File: config.mk
export PLATFORM = asap7
export DESIGN_NAME = qoa_spi_master
export DESIGN_NICKNAME = d
export VERILOG_FILES = /design/src/rtl/qoa_spi_master.sv
export SDC_FILE = /design/constraint.sdc
export NUM_CORES = 1
export LEC_CHECK = 0
export ABC_AREA = 1
export BUFFER_PORTS_ARGS = -buffer_cell BUFx4_ASAP7_75t_R
export CAP_MARGIN = 20
export CORE_MARGIN = 1
export CORE_UTILIZATION = 35
export CORNER = BC
export CTS_CLUSTER_SIZE = 40
export DETAILED_ROUTE_END_ITERATION = 8
export SETUP_SLACK_MARGIN = 40.0
export SYNTH_ARGS = -nofsm -noshare
export SYNTH_HDL_FRONTEND = slang
export SYNTH_SLANG_ARGS = --single-unit
File: constraint.sdc
# times in ps, capacitances in fF
create_clock -name sys_clk -period 444 [get_ports sys_clk]
set_input_delay 44.4 -clock sys_clk [delete_from_list [all_inputs] [get_ports sys_clk]]
set_output_delay 44.4 -clock sys_clk [all_outputs]
set_load 2 [all_outputs]
File: src/rtl/qoa_spi_master.sv
// qoa_spi_master: SPI mode-0 initiator that writes single bytes and reads 16-bit PCM samples.
// Optional: define SPI_MISO_SYNC_EN to pass spi_miso through a 2-flop synchronizer (CLK_DIV >= 3).
module qoa_spi_master #(
   parameter int CLK_DIV = 4
) (
   input  logic        sys_clk,
   input  logic        sys_rst_n,
   input  logic        cmd_valid,
   output logic        cmd_ready,
   input  logic        cmd_write,
   input  logic [7:0]  cmd_data,
   input  logic        cmd_hold_cs,
   output logic        rsp_valid,
   output logic [15:0] rsp_data,
   output logic        busy,
   output logic        spi_sclk,
   output logic        spi_cs_n,
   output logic        spi_mosi,
   input  logic        spi_miso
);

   typedef enum logic [2:0] {
      IDLE,
      SETUP,
      HIGH,
      LOW,
      TAIL,
      HELD,
      GAP
   } state_t;

   localparam logic [7:0] DIV_LOAD = 8'(CLK_DIV - 1);

   state_t      state;
   logic [7:0]  div_cnt;
   logic [3:0]  bit_cnt;
   logic        is_write;
   logic        hold_cs;
   logic [7:0]  tx_shift;
   logic [15:0] rx_shift;
   logic        miso_s;
   logic        phase_end;
   logic        last_bit;
   logic        accept;

`ifdef SPI_MISO_SYNC_EN
   logic [1:0] miso_sync;

   always_ff @(posedge sys_clk or negedge sys_rst_n) begin
      if (!sys_rst_n) begin
         miso_sync <= 2'b00;
      end else begin
         miso_sync <= {miso_sync[0], spi_miso};
      end
   end

   assign miso_s = miso_sync[1];

   // Two cycles of synchronizer delay must still land inside the HIGH phase.
   if (CLK_DIV < 3 || CLK_DIV > 255) begin : g_div_check
      $error("qoa_spi_master: CLK_DIV must be 3..255 with SPI_MISO_SYNC_EN");
   end
`else
   assign miso_s = spi_miso;

   if (CLK_DIV < 2 || CLK_DIV > 255) begin : g_div_check
      $error("qoa_spi_master: CLK_DIV must be 2..255");
   end
`endif

   assign phase_end = (div_cnt == 8'd0);
   assign last_bit  = is_write ? (bit_cnt == 4'd7) : (bit_cnt == 4'd15);
   assign accept    = cmd_valid && cmd_ready;

   // Each timed phase reloads div_cnt on exit; the shared decrement stops at zero.
   always_ff @(posedge sys_clk or negedge sys_rst_n) begin
      if (!sys_rst_n) begin
         state     <= IDLE;
         div_cnt   <= 8'd0;
         bit_cnt   <= 4'd0;
         is_write  <= 1'b0;
         hold_cs   <= 1'b0;
         tx_shift  <= 8'd0;
         rx_shift  <= 16'd0;
         cmd_ready <= 1'b0;
         rsp_valid <= 1'b0;
         rsp_data  <= 16'd0;
         busy      <= 1'b0;
         spi_sclk  <= 1'b0;
         spi_cs_n  <= 1'b1;
         spi_mosi  <= 1'b0;
      end else begin
         rsp_valid <= 1'b0;
         if (!phase_end) begin
            div_cnt <= div_cnt - 8'd1;
         end
         case (state)
            IDLE, HELD: begin
               if (accept) begin
                  is_write  <= cmd_write;
                  hold_cs   <= cmd_hold_cs;
                  tx_shift  <= {cmd_data[6:0], 1'b0};
                  spi_mosi  <= cmd_write & cmd_data[7];
                  spi_cs_n  <= 1'b0;
                  cmd_ready <= 1'b0;
                  busy      <= 1'b1;
                  bit_cnt   <= 4'd0;
                  div_cnt   <= DIV_LOAD;
                  state     <= SETUP;
               end else begin
                  cmd_ready <= 1'b1;
               end
            end
            SETUP: begin
               if (phase_end) begin
                  spi_sclk <= 1'b1;
                  div_cnt  <= DIV_LOAD;
                  state    <= HIGH;
               end
            end
            HIGH: begin
               if (phase_end) begin
                  rx_shift <= {rx_shift[14:0], miso_s};
                  spi_sclk <= 1'b0;
                  div_cnt  <= DIV_LOAD;
                  if (last_bit) begin
                     state <= TAIL;
                  end else begin
                     bit_cnt  <= bit_cnt + 4'd1;
                     spi_mosi <= is_write & tx_shift[7];
                     tx_shift <= {tx_shift[6:0], 1'b0};
                     state    <= LOW;
                  end
               end
            end
            LOW: begin
               if (phase_end) begin
                  spi_sclk <= 1'b1;
                  div_cnt  <= DIV_LOAD;
                  state    <= HIGH;
               end
            end
            TAIL: begin
               if (phase_end) begin
                  spi_mosi <= 1'b0;
                  div_cnt  <= DIV_LOAD;
                  if (!is_write) begin
                     rsp_valid <= 1'b1;
                     rsp_data  <= rx_shift;
                  end
                  if (hold_cs) begin
                     cmd_ready <= 1'b1;
                     state     <= HELD;
                  end else begin
                     spi_cs_n <= 1'b1;
                     state    <= GAP;
                  end
               end
            end
            GAP: begin
               if (phase_end) begin
                  cmd_ready <= 1'b1;
                  busy      <= 1'b0;
                  state     <= IDLE;
               end
            end
            default: begin
               state <= IDLE;
            end
         endcase
      end
   end

endmodule

* After elaboration in Yosys (flattened, before gate mapping)
Cells that the tools add are included.
** Word-level totals
- Bits of input ports :: 14
- Bits in writable memories :: 0
- Memory bits (read-only) :: 0
- Memories kept :: 0
- Register bits :: 63
- Latch bits :: 0
** Cells by class
- Equality and inequality tests :: 16
- Multipliers :: 0
- Reductions and logical operators :: 22
- Div/mod/pow operators :: 0
- Shifts and indexed selects :: 0
- Magnitude comparators :: 0
- $add $sub $neg :: 2
- Bitwise operators :: 3
- Muxes and demuxes :: 41
** Operators with widths (count)
- 8-bit two-way mux :: 6
- 8-bit one-hot mux with 2 select lines :: 2
- 3-bit two-way mux :: 6
- 1-bit two-way mux :: 16
- 3-bit one-hot mux with 5 select lines :: 1
- 2-bit inequality test (second input constant) :: 7
- 4-bit two-way mux :: 3
- 4-bit AND reduction :: 3
- 5-bit AND reduction :: 2
- 3-bit == test (second input constant) :: 3
- 3-bit AND reduction :: 3
- 8-bit zero test :: 1
- 4-bit one-hot mux with 2 select lines :: 1
- 2-bit nonzero test :: 4
- 8-bit by 1-bit subtractor with 8-bit output (second input constant) :: 1
- 3-bit by 2-bit == test with 1-bit output (second input constant) :: 2
- 1-bit one-hot mux with 2 select lines :: 3
- 1-bit one-hot mux with 3 select lines :: 2
- 3-bit nonzero test :: 2
- 4-bit by 1-bit adder with 4-bit output (second input constant) :: 1
- 4-bit by 3-bit == test with 1-bit output (second input constant) :: 1
- 4-bit == test (second input constant) :: 1
- 2-bit AND reduction :: 2
- 2-bit OR reduction :: 2
- 8 further kinds :: 9

* Depth between registers and ports, before layout
Gate-level depths: netlist of run 1.
- Word-level depth :: 5
- Depth in mapped cells :: 9

* Worst setup path after synthesis of run 1
No wires, ideal clock.
- Kind :: reg2reg
- Start :: reg div_cnt[0]
- End :: reg rsp_data[10]
- Stages on the path, launching flop included :: 9
- Period minus slack after synthesis :: 190.3 ps
- Data arrival time :: 175.0 ps
- Required time :: 428.7 ps
- Slack :: 253.7 ps
- Setup time :: 15.3 ps
- Path through :: DFFASRHQNx1 > NAND2x2 > NOR2x2 > NAND2x2 > INVx3 > AND3x1 > BUFx6f > BUFx6f > OAI21x1
** Between the ends
- Longest elaborated chain between the ends :: 2
** RTL lines
- from (decl) :: RTL line 35 : logic [7:0] div_cnt;
- from (signal assigned) :: RTL line 95 : div_cnt <= div_cnt - 8'd1;
- 8-bit zero test :: RTL line 71 : assign phase_end = (div_cnt == 8'd0);
- 3-bit AND reduction (no source line)
- to (signal assigned) :: RTL line 149 : rsp_data <= rx_shift;
- to (decl) :: RTL line 14 : output logic [15:0] rsp_data,
Every way passes these cells.
A chain may end at the register's enable or synchronous reset.

* Final worst setup path of run 1
- Start :: reg state[2]
- End :: reg bit_cnt[2]
** Between the ends
- Longest elaborated chain between the ends :: 4
- Elaborated cells between the ends (all ways) :: 10
** RTL lines
- from (decl) :: RTL line 34 : state_t state;
- from (signal assigned) :: RTL line 78 : state <= IDLE;
- from (signal assigned) :: RTL line 109 : state <= SETUP;
- from (signal assigned) :: RTL line 118 : state <= HIGH;
- 3-bit == test or 3-bit zero test (tied branches) :: RTL line 97 : case (state)
- 2-bit OR reduction :: RTL line 97
- 2-bit inequality test (no source line) or 2-bit nonzero test (tied branches)
- 4-bit AND reduction (no source line)
- to (signal assigned) :: RTL line 129 : bit_cnt <= bit_cnt + 4'd1;
- to (decl) :: RTL line 36 : logic [3:0] bit_cnt;
Several ways; a longest one is shown, not always the timed one.

==> summary.md, run 1 <==
| Metric | Value |
|---|---|
| Outcome | complete, no violations |
| Area growth syn-to-layout | 17.2% |
| FF+latch count, synth | 62 |
| # H-tree levels | 3 |
| CP startpoint kind | flop |
| Worst relative slew slack | 0.461 |
| Syn_area_per_cell | 0.145 um^2 |
| RD Place Congestion | 0.524 |
| Slew @ Worst Pin | 173 ps |
| WL/cell | 1.49 um |
| Vias in the first global route | 2945 |
| Filler cell count | 686 |
| Sw frac | 0.471 |
| Gr ovfl total | 0 |
| Final Max Tran Viols | 0 |
| Count of unique library cells instantiated by Yosys | 30 |
| Die width | 13.9 um |
| N_diodes | 0 |
| Multi-input logic area | 21.3 um^2 |
| Critical R2R Launch | state[2]$_DFFE_PN0P_ |
| Total number of vias | 3016 |
| Final HPWL from detailed placement | 555 um |
| CTS Buffer Depth | 2 |
| Reg clk slew, reported paths | 17 ps |
| Sw Pwr | 0.404 mW |
| Dpl ws | 151 ps |
| Tot GR Track Use | 0.0536 |
| Top_reg_cell synth | DFFASRHQNx1 |
| HP Class | in2async |
| First-pass GRT wire length | 1350 um |
| Largest cells by area after synthesis | DFFASRHQNx1 (47%), NAND2x1 (8.5%), AO21x1 (6.9%), OAI21x1 (6.6%), NOR2x1 (6.2%) |
| Via/cell ratio | 5.73 |
| WP data required | 477 ps |
| CP Cell Sequence | NAND3x2 -> INVx5 -> OAI21x1 -> OAI21x1 -> NAND2x1 -> NAND2x1 -> NAND2x1 |
| Critical path buffers and inverters | 1 |
| Largest net degree at the start of global routing | 63 |
| Leakage power total | 26.9 nW |
| Nets | 449 |
| Die area | 193 um^2 |
| DRT Pass-1 Iters | 2 |
| Fraction of registers with async set or reset after synthesis | 1.00 |
| Post-route ant nets | 0 |
| Final Hold Fails | 0 |
| Cells after Synth | 342 |
| CP Class | reg2reg |
| Core area | 137 um^2 |
| Post-layout util | 0.423 |
| Synth top area share | 0.474 |
| Crit-path max cell delay | 73 ps |
| Final cycle utilization of the critical path | 0.669 |
| Register Area | 23.5 um^2 |
| Pint | 0.454 mW |
| Fmax | 3360 MHz |
| Routed WL | 784 um |
| Top Ports | 36 |
| Sequential element share of the synthesized area | 0.474 |
| Setup ws final | 147 ps |
| Reg-to-reg setup timing slack | 147 ps |
| Ys Warns | 1 |
| Worst path top cell family by delay | simple AND/OR/NAND/NOR gates |
| Type of destination of the critical path | flop |
| Cells on worst reg2reg path | 7 |
| IO buf count | 35 |
| Final setup viols | 0 |
| Die extent in y | 13.9 um |
| Part of the power in registers | 0.310 |
| Pwr dens | 14800 nW/um^2 |
| Clock power share | 0.191 |
| Worst path most repeated cell | NAND2x1 |
| Comb power frac | 0.499 |
| Setup TNS | 0 ps |
| Clock skew | 2.91 ps |
| TritonCTS Buffers | 9 |
| Hold-fix buffers at CTS | 0 |
| Initial Util | 0.361 |
| Worst endpoint data arrival time | 330 ps |
| Highest-count cells in the layout ignoring fill and taps | DFFASRHQNx1 (62), TIEHIx1 (62), INVx1 (51) |
| CTS sink cnt | 62 |
| Initial DRC Count | 59 |
| MaxCap Viol Count | 0 |
| Proportion of layout cells with a drive suffix above 1 | 0.182 |
| Worst reg2reg path endpoint | bit_cnt[2]$_DFFE_PN0P_ |
| CP max FO | 22 |
| Slowest CP cell | DFFASRHQNx1 |
| Setup Fix Bufs, Post-CTS | 0 |
| DRC violations left | 0 |
| Leading area contributor after synthesis | DFFASRHQNx1 |
| Minimum clock period | 297 ps |
| Root Buffer | BUFx4 |
| Peak supply drop | 4220 uV |
| RSZ-0062 raised after global routing | false |
| PostCTS Resize Cnt | 0 |
| Cell Rows | 43 |
| TritonCTS clock tree | done |
| Post-synthesis cell area | 49.6 um^2 |
| Clock latency on the worst-skew pair | 46 ps |
## registers in the layout, summed over array words and instances (netlist names), 3 cells and up
name	count
rsp_data	16
rx_shift	16
div_cnt	8
tx_shift	7
bit_cnt	4
state	3
## worst max-delay path by stage
stage,start,end,cells after the start
floorplan,div_cnt[0]$_DFF_PN0_,rsp_data[10]$_DFFE_PN0P_,8
detailed placement,state[2]$_DFFE_PN0P_,bit_cnt[3]$_DFFE_PN0P_,7
finish,state[2]$_DFFE_PN0P_,bit_cnt[2]$_DFFE_PN0P_,7
global placement,state[2]$_DFFE_PN0P_,bit_cnt[3]$_DFFE_PN0P_,7
CTS,state[2]$_DFFE_PN0P_,bit_cnt[3]$_DFFE_PN0P_,7
global route,state[2]$_DFFE_PN0P_,bit_cnt[3]$_DFFE_PN0P_,7
## layer usage
layer  global-route usage  vias to the layer above  routed length, um
M1                      -                     1191                  -
M2                  0.115                     1690                314
M3                  0.110                      116                398
M4                 0.0238                       19                 58
M5                 0.0139                        0                 13
M6                      0                        0                  0
M7                      0                        -                  0
## cells by family (layout without fill, tap and decap cells)
family          Yosys count  after routing  synth area share
flops                    62             62             0.474
other cells               1             62          0.000882
simple gates            121            121             0.248
compound gates           83             83             0.172
buf+inv                  72            109            0.0953
xor+xnor                  3              3           0.00970
## final cells by class
cell class / instances / share of cell area
multi-input cells: 207 / 0.367
flip-flops and latches: 62 / 0.405
clock inverters: 4 / 0.00602
tie cells: 62 / 0.0467
inverters: 57 / 0.0457
well taps: 86 / 0.0432
repair buffers: 36 / 0.0630
clock buffers: 12 / 0.0241
## power by group through the flow
stage	Sequential, mW	Combinational [mW]	Clock, mW
after floorplan	0.252	0.428	0
after global placement	0.270	0.425	0
after detailed placement	0.270	0.431	0
after CTS	0.266	0.431	0.168
after global routing	0.269	0.450	0.175
final	0.266	0.428	0.164
## per-stage QoR
stage	cells	hold slack (ps)	power [mW]	cell area [um^2]
after floorplan	403	18.6	0.680	52.3
after global placement	510	37.9	0.695	56.4
after detailed placement	510	38.2	0.701	56.4
after CTS	526	15.3	0.865	58.1
after global routing	526	14.4	0.894	58.1
final	526	16.0	0.858	58.1
## synthesized netlist by cell type (3+ instances only)
master       instances
BUFx6f               7
AND3x1               8
DFFASRHQNx1         62
OAI21x1             28
NAND2x1             48
AOI21x1             10
NOR2x2               3
NAND3x1             13
BUFx3                3
AND2x2               4
INVx2                3
OA21x2               3
NOR2x1              35
INVx1               51
AO21x1              39
NAND2x2              4
No activity file was read; power rests on OpenSTA's default activity.
==> run 2, diff against run 1 <==
==> constraint.sdc (replaced) <==
# times in ps, capacitances in fF
create_clock -name sys_clk -period 263 [get_ports sys_clk]
set_input_delay 26.3 -clock sys_clk [delete_from_list [all_inputs] [get_ports sys_clk]]
set_output_delay 26.3 -clock sys_clk [all_outputs]
set_load 2 [all_outputs]
==> summary.md, run 2 (same netlist as run 1, synthesis figures left out) <==
| Metric | Value |
|---|---|
| Outcome | finished with violations (was complete, no violations) |
| Failing checks | negative hold slack |
| RSZ-0062 raised after global routing | true (was false) |
| Fmax | 4590 MHz (was 3360 MHz) |
| Reg clk slew, reported paths | 16 ps (was 17 ps) |
| Highest-count cells in the layout ignoring fill and taps | DFFASRHQNx1 (62), TIEHIx1 (62), INVx1 (51) (unchanged) |
| WL/cell | 1.46 um (was 1.49 um) |
| MaxCap Viol Count | 0 (unchanged) |
| Final setup viols | 0 (unchanged) |
| Top flop regs | rsp_data x16, rx_shift x16, div_cnt x8 (unchanged) |
| Area growth syn-to-layout | 20.7% (was 17.2%) |
| Final hold slack | -2.55 ps (was 16.0 ps) |
| IO buf count | 35 (unchanged) |
| Largest net degree at the start of global routing | 63 (unchanged) |
| Clock latency on the worst-skew pair | 46 ps (about the same) |
| Root Buffer | BUFx4 (unchanged) |
| WP data required | 295 ps (was 477 ps) |
| Total number of vias | 3079 (was 3016) |
| Worst path top cell family by delay | simple AND/OR/NAND/NOR gates (unchanged) |
| First-pass GRT wire length | 1310 um (was 1350 um) |
| Clock skew | 3.06 ps (was 2.91 ps) |
| Die area | 193 um^2 (unchanged) |
| Crit-path max cell delay | 58 ps (was 73 ps) |
| CP Cell Sequence | BUFx3 -> INVx2 -> OAI21x1 -> NOR2x1 -> NAND2x2 -> INVx2 -> NOR2x1 -> AO21x1 (was NAND3x2 -> INVx5 -> OAI21x1 -> OAI21x1 -> NAND2x1 -> NAND2x1 -> NAND2x1) |
| N_diodes | 0 (unchanged) |
| Filler cell count | 711 (was 686) |
| Die extent in y | 13.9 um (unchanged) |
| Final HPWL from detailed placement | 535 um (was 555 um) |
| Final cycle utilization of the critical path | 0.828 (was 0.669) |
| DRC violations left | 0 (unchanged) |
| CP max FO | 9 (was 22) |
| WL M3 | 384 um (was 398 um) |
| Leakage power total | 28.4 nW (was 26.9 nW) |
| Gr ovfl total | 0 (unchanged) |
| Post-route ant nets | 0 (unchanged) |
| M2 Wirelength | 322 um (was 314 um) |
| Worst relative slew slack | 0.609 (was 0.461) |
| Core area | 137 um^2 (unchanged) |
| DR WL M4 | 68 um (was 58 um) |
| Critical path buffers and inverters | 3 (was 1) |
| Worst endpoint data arrival time | 250 ps (was 330 ps) |
| CP startpoint kind | flop (unchanged) |
| CTS sink cnt | 62 (unchanged) |
| Top Ports | 36 (unchanged) |
| Minimum clock period | 218 ps (was 297 ps) |
| Proportion of layout cells with a drive suffix above 1 | 0.211 (was 0.182) |
| Slew @ Worst Pin | 125 ps (was 173 ps) |
| HP Class | in2async (unchanged) |
| Die width | 13.9 um (unchanged) |
| RD Place Congestion | 0.532 (was 0.524) |
| CP Class | reg2reg (unchanged) |
| Peak supply drop | 7570 uV (was 4220 uV) |
| Via/cell ratio | 5.69 (was 5.73) |
| Cell Rows | 43 (unchanged) |
| Tot Pwr | 1.53 mW (was 0.858 mW) |
| Slowest CP cell | DFFASRHQNx1 (unchanged) |
| Type of destination of the critical path | flop (unchanged) |
| # H-tree levels | 3 (unchanged) |
| DRT Pass-1 Iters | 4 (was 2) |
| TritonCTS Buffers | 9 (unchanged) |
| Final Hold Fails | 3 (was 0) |
| Routed WL | 788 um (was 784 um) |
| Initial DRC Count | 85 (was 59) |
| Initial Util | 0.361 (unchanged) |
| CTS Buffer Depth | 2 (unchanged) |
| Post-route cell area | 59.8 um^2 (was 58.1 um^2) |
| Post-Place Cell Area | 56.7 um^2 (was 56.4 um^2) |
| Tot GR Track Use | 0.0523 (was 0.0536) |
| Nets | 465 (was 449) |
| Final Max Tran Viols | 0 (unchanged) |
| TritonCTS clock tree | done (unchanged) |
| Pwr dens | 25600 nW/um^2 (was 14800 nW/um^2) |
| Setup TNS | 0 ps (unchanged) |
| Vias in the first global route | 2861 (was 2945) |
==> run 2: cell types whose count changed in the layout (fill, tap and decap cells not counted), moves of 2 or more <==
cell / previous run / this run
BUFx3: 1 / 10
BUFx6f: 0 / 4
INVx3: 3 / 5
INVx4: 2 / 0
==> run 2: timing repair <==
action | CTS | global route
setup buffers | 3 | 7
setup endpoints to repair | 12 | 25
pin swaps | 1 | 2
gates resized for setup | 1 | 2
gates cloned | 1 | 1
hold buffers | 1 | 0
hold endpoints to repair | 1 | 0
==> run 2: report_power, final <==
group,internal (mW),switching [mW],leakage (nW)
combinational,0.333,0.508,20.6
clock,0.134,0.128,1.26
sequential,0.365,0.0657,6.54
==> run 2: stage by stage <==
step                setup WS, ps  utilization  instances
floorplan                   72.7            -        403
global placement            29.7        0.413        513
detailed placement          26.0        0.413        513
CTS                         40.5        0.429        533
global route                37.2        0.436        541
finish                      45.1        0.436        541
==> run 2: path summary, 6_finish.rpt <==
| check | start | to | slack [ps] | cells after the start |
|---|---|---|---|---|
| min in group sys_clk | cmd_hold_cs | hold_cs$_DFFE_PN0P_ | 7 | 3 |
| min reg2reg | rsp_data[3]$_DFFE_PN0P_ | rsp_data[3]$_DFFE_PN0P_ | 38 | 1 |
| max | state[2]$_DFFE_PN0P_ | is_write$_DFFE_PN0P_ | 45 | 8 |
| min | sys_rst_n | rsp_data[10]$_DFFE_PN0P_ | -3 | 1 |
| max reg2reg | state[2]$_DFFE_PN0P_ | is_write$_DFFE_PN0P_ | 45 | 8 |
| max in group asynchronous | sys_rst_n | spi_cs_n$_DFFE_PN1P_ | 211 | 1 |
==> run 2: final cells by class <==
cell class	instances	area (um^2)	share of cell area
inverter	57	2.65	0.0443
tie	62	2.71	0.0453
clock inverter	3	0.219	0.00365
multi-input combinational	209	21.7	0.363
timing repair buffer	50	5.10	0.0853
sequential	62	23.5	0.393
clock buffer	12	1.40	0.0234
tap	86	2.51	0.0419
==> run 2: worst reg2reg max path, delay by kind of cell (launching register included) <==
family | cells | stage delay (ps)
simple gates | 3 | 68
flops | 1 | 58
buf+inv | 3 | 45
compound gates | 2 | 34
==> run 2: routing by layer <==
metal,up-vias,global-route usage,share of wire
M1,1223,-,-
M2,1708,0.117,0.41
M3,127,0.100,0.49
M4,21,0.0263,0.086
M5,0,0.0135,0.016
M6,0,0,0
M7,-,0,0
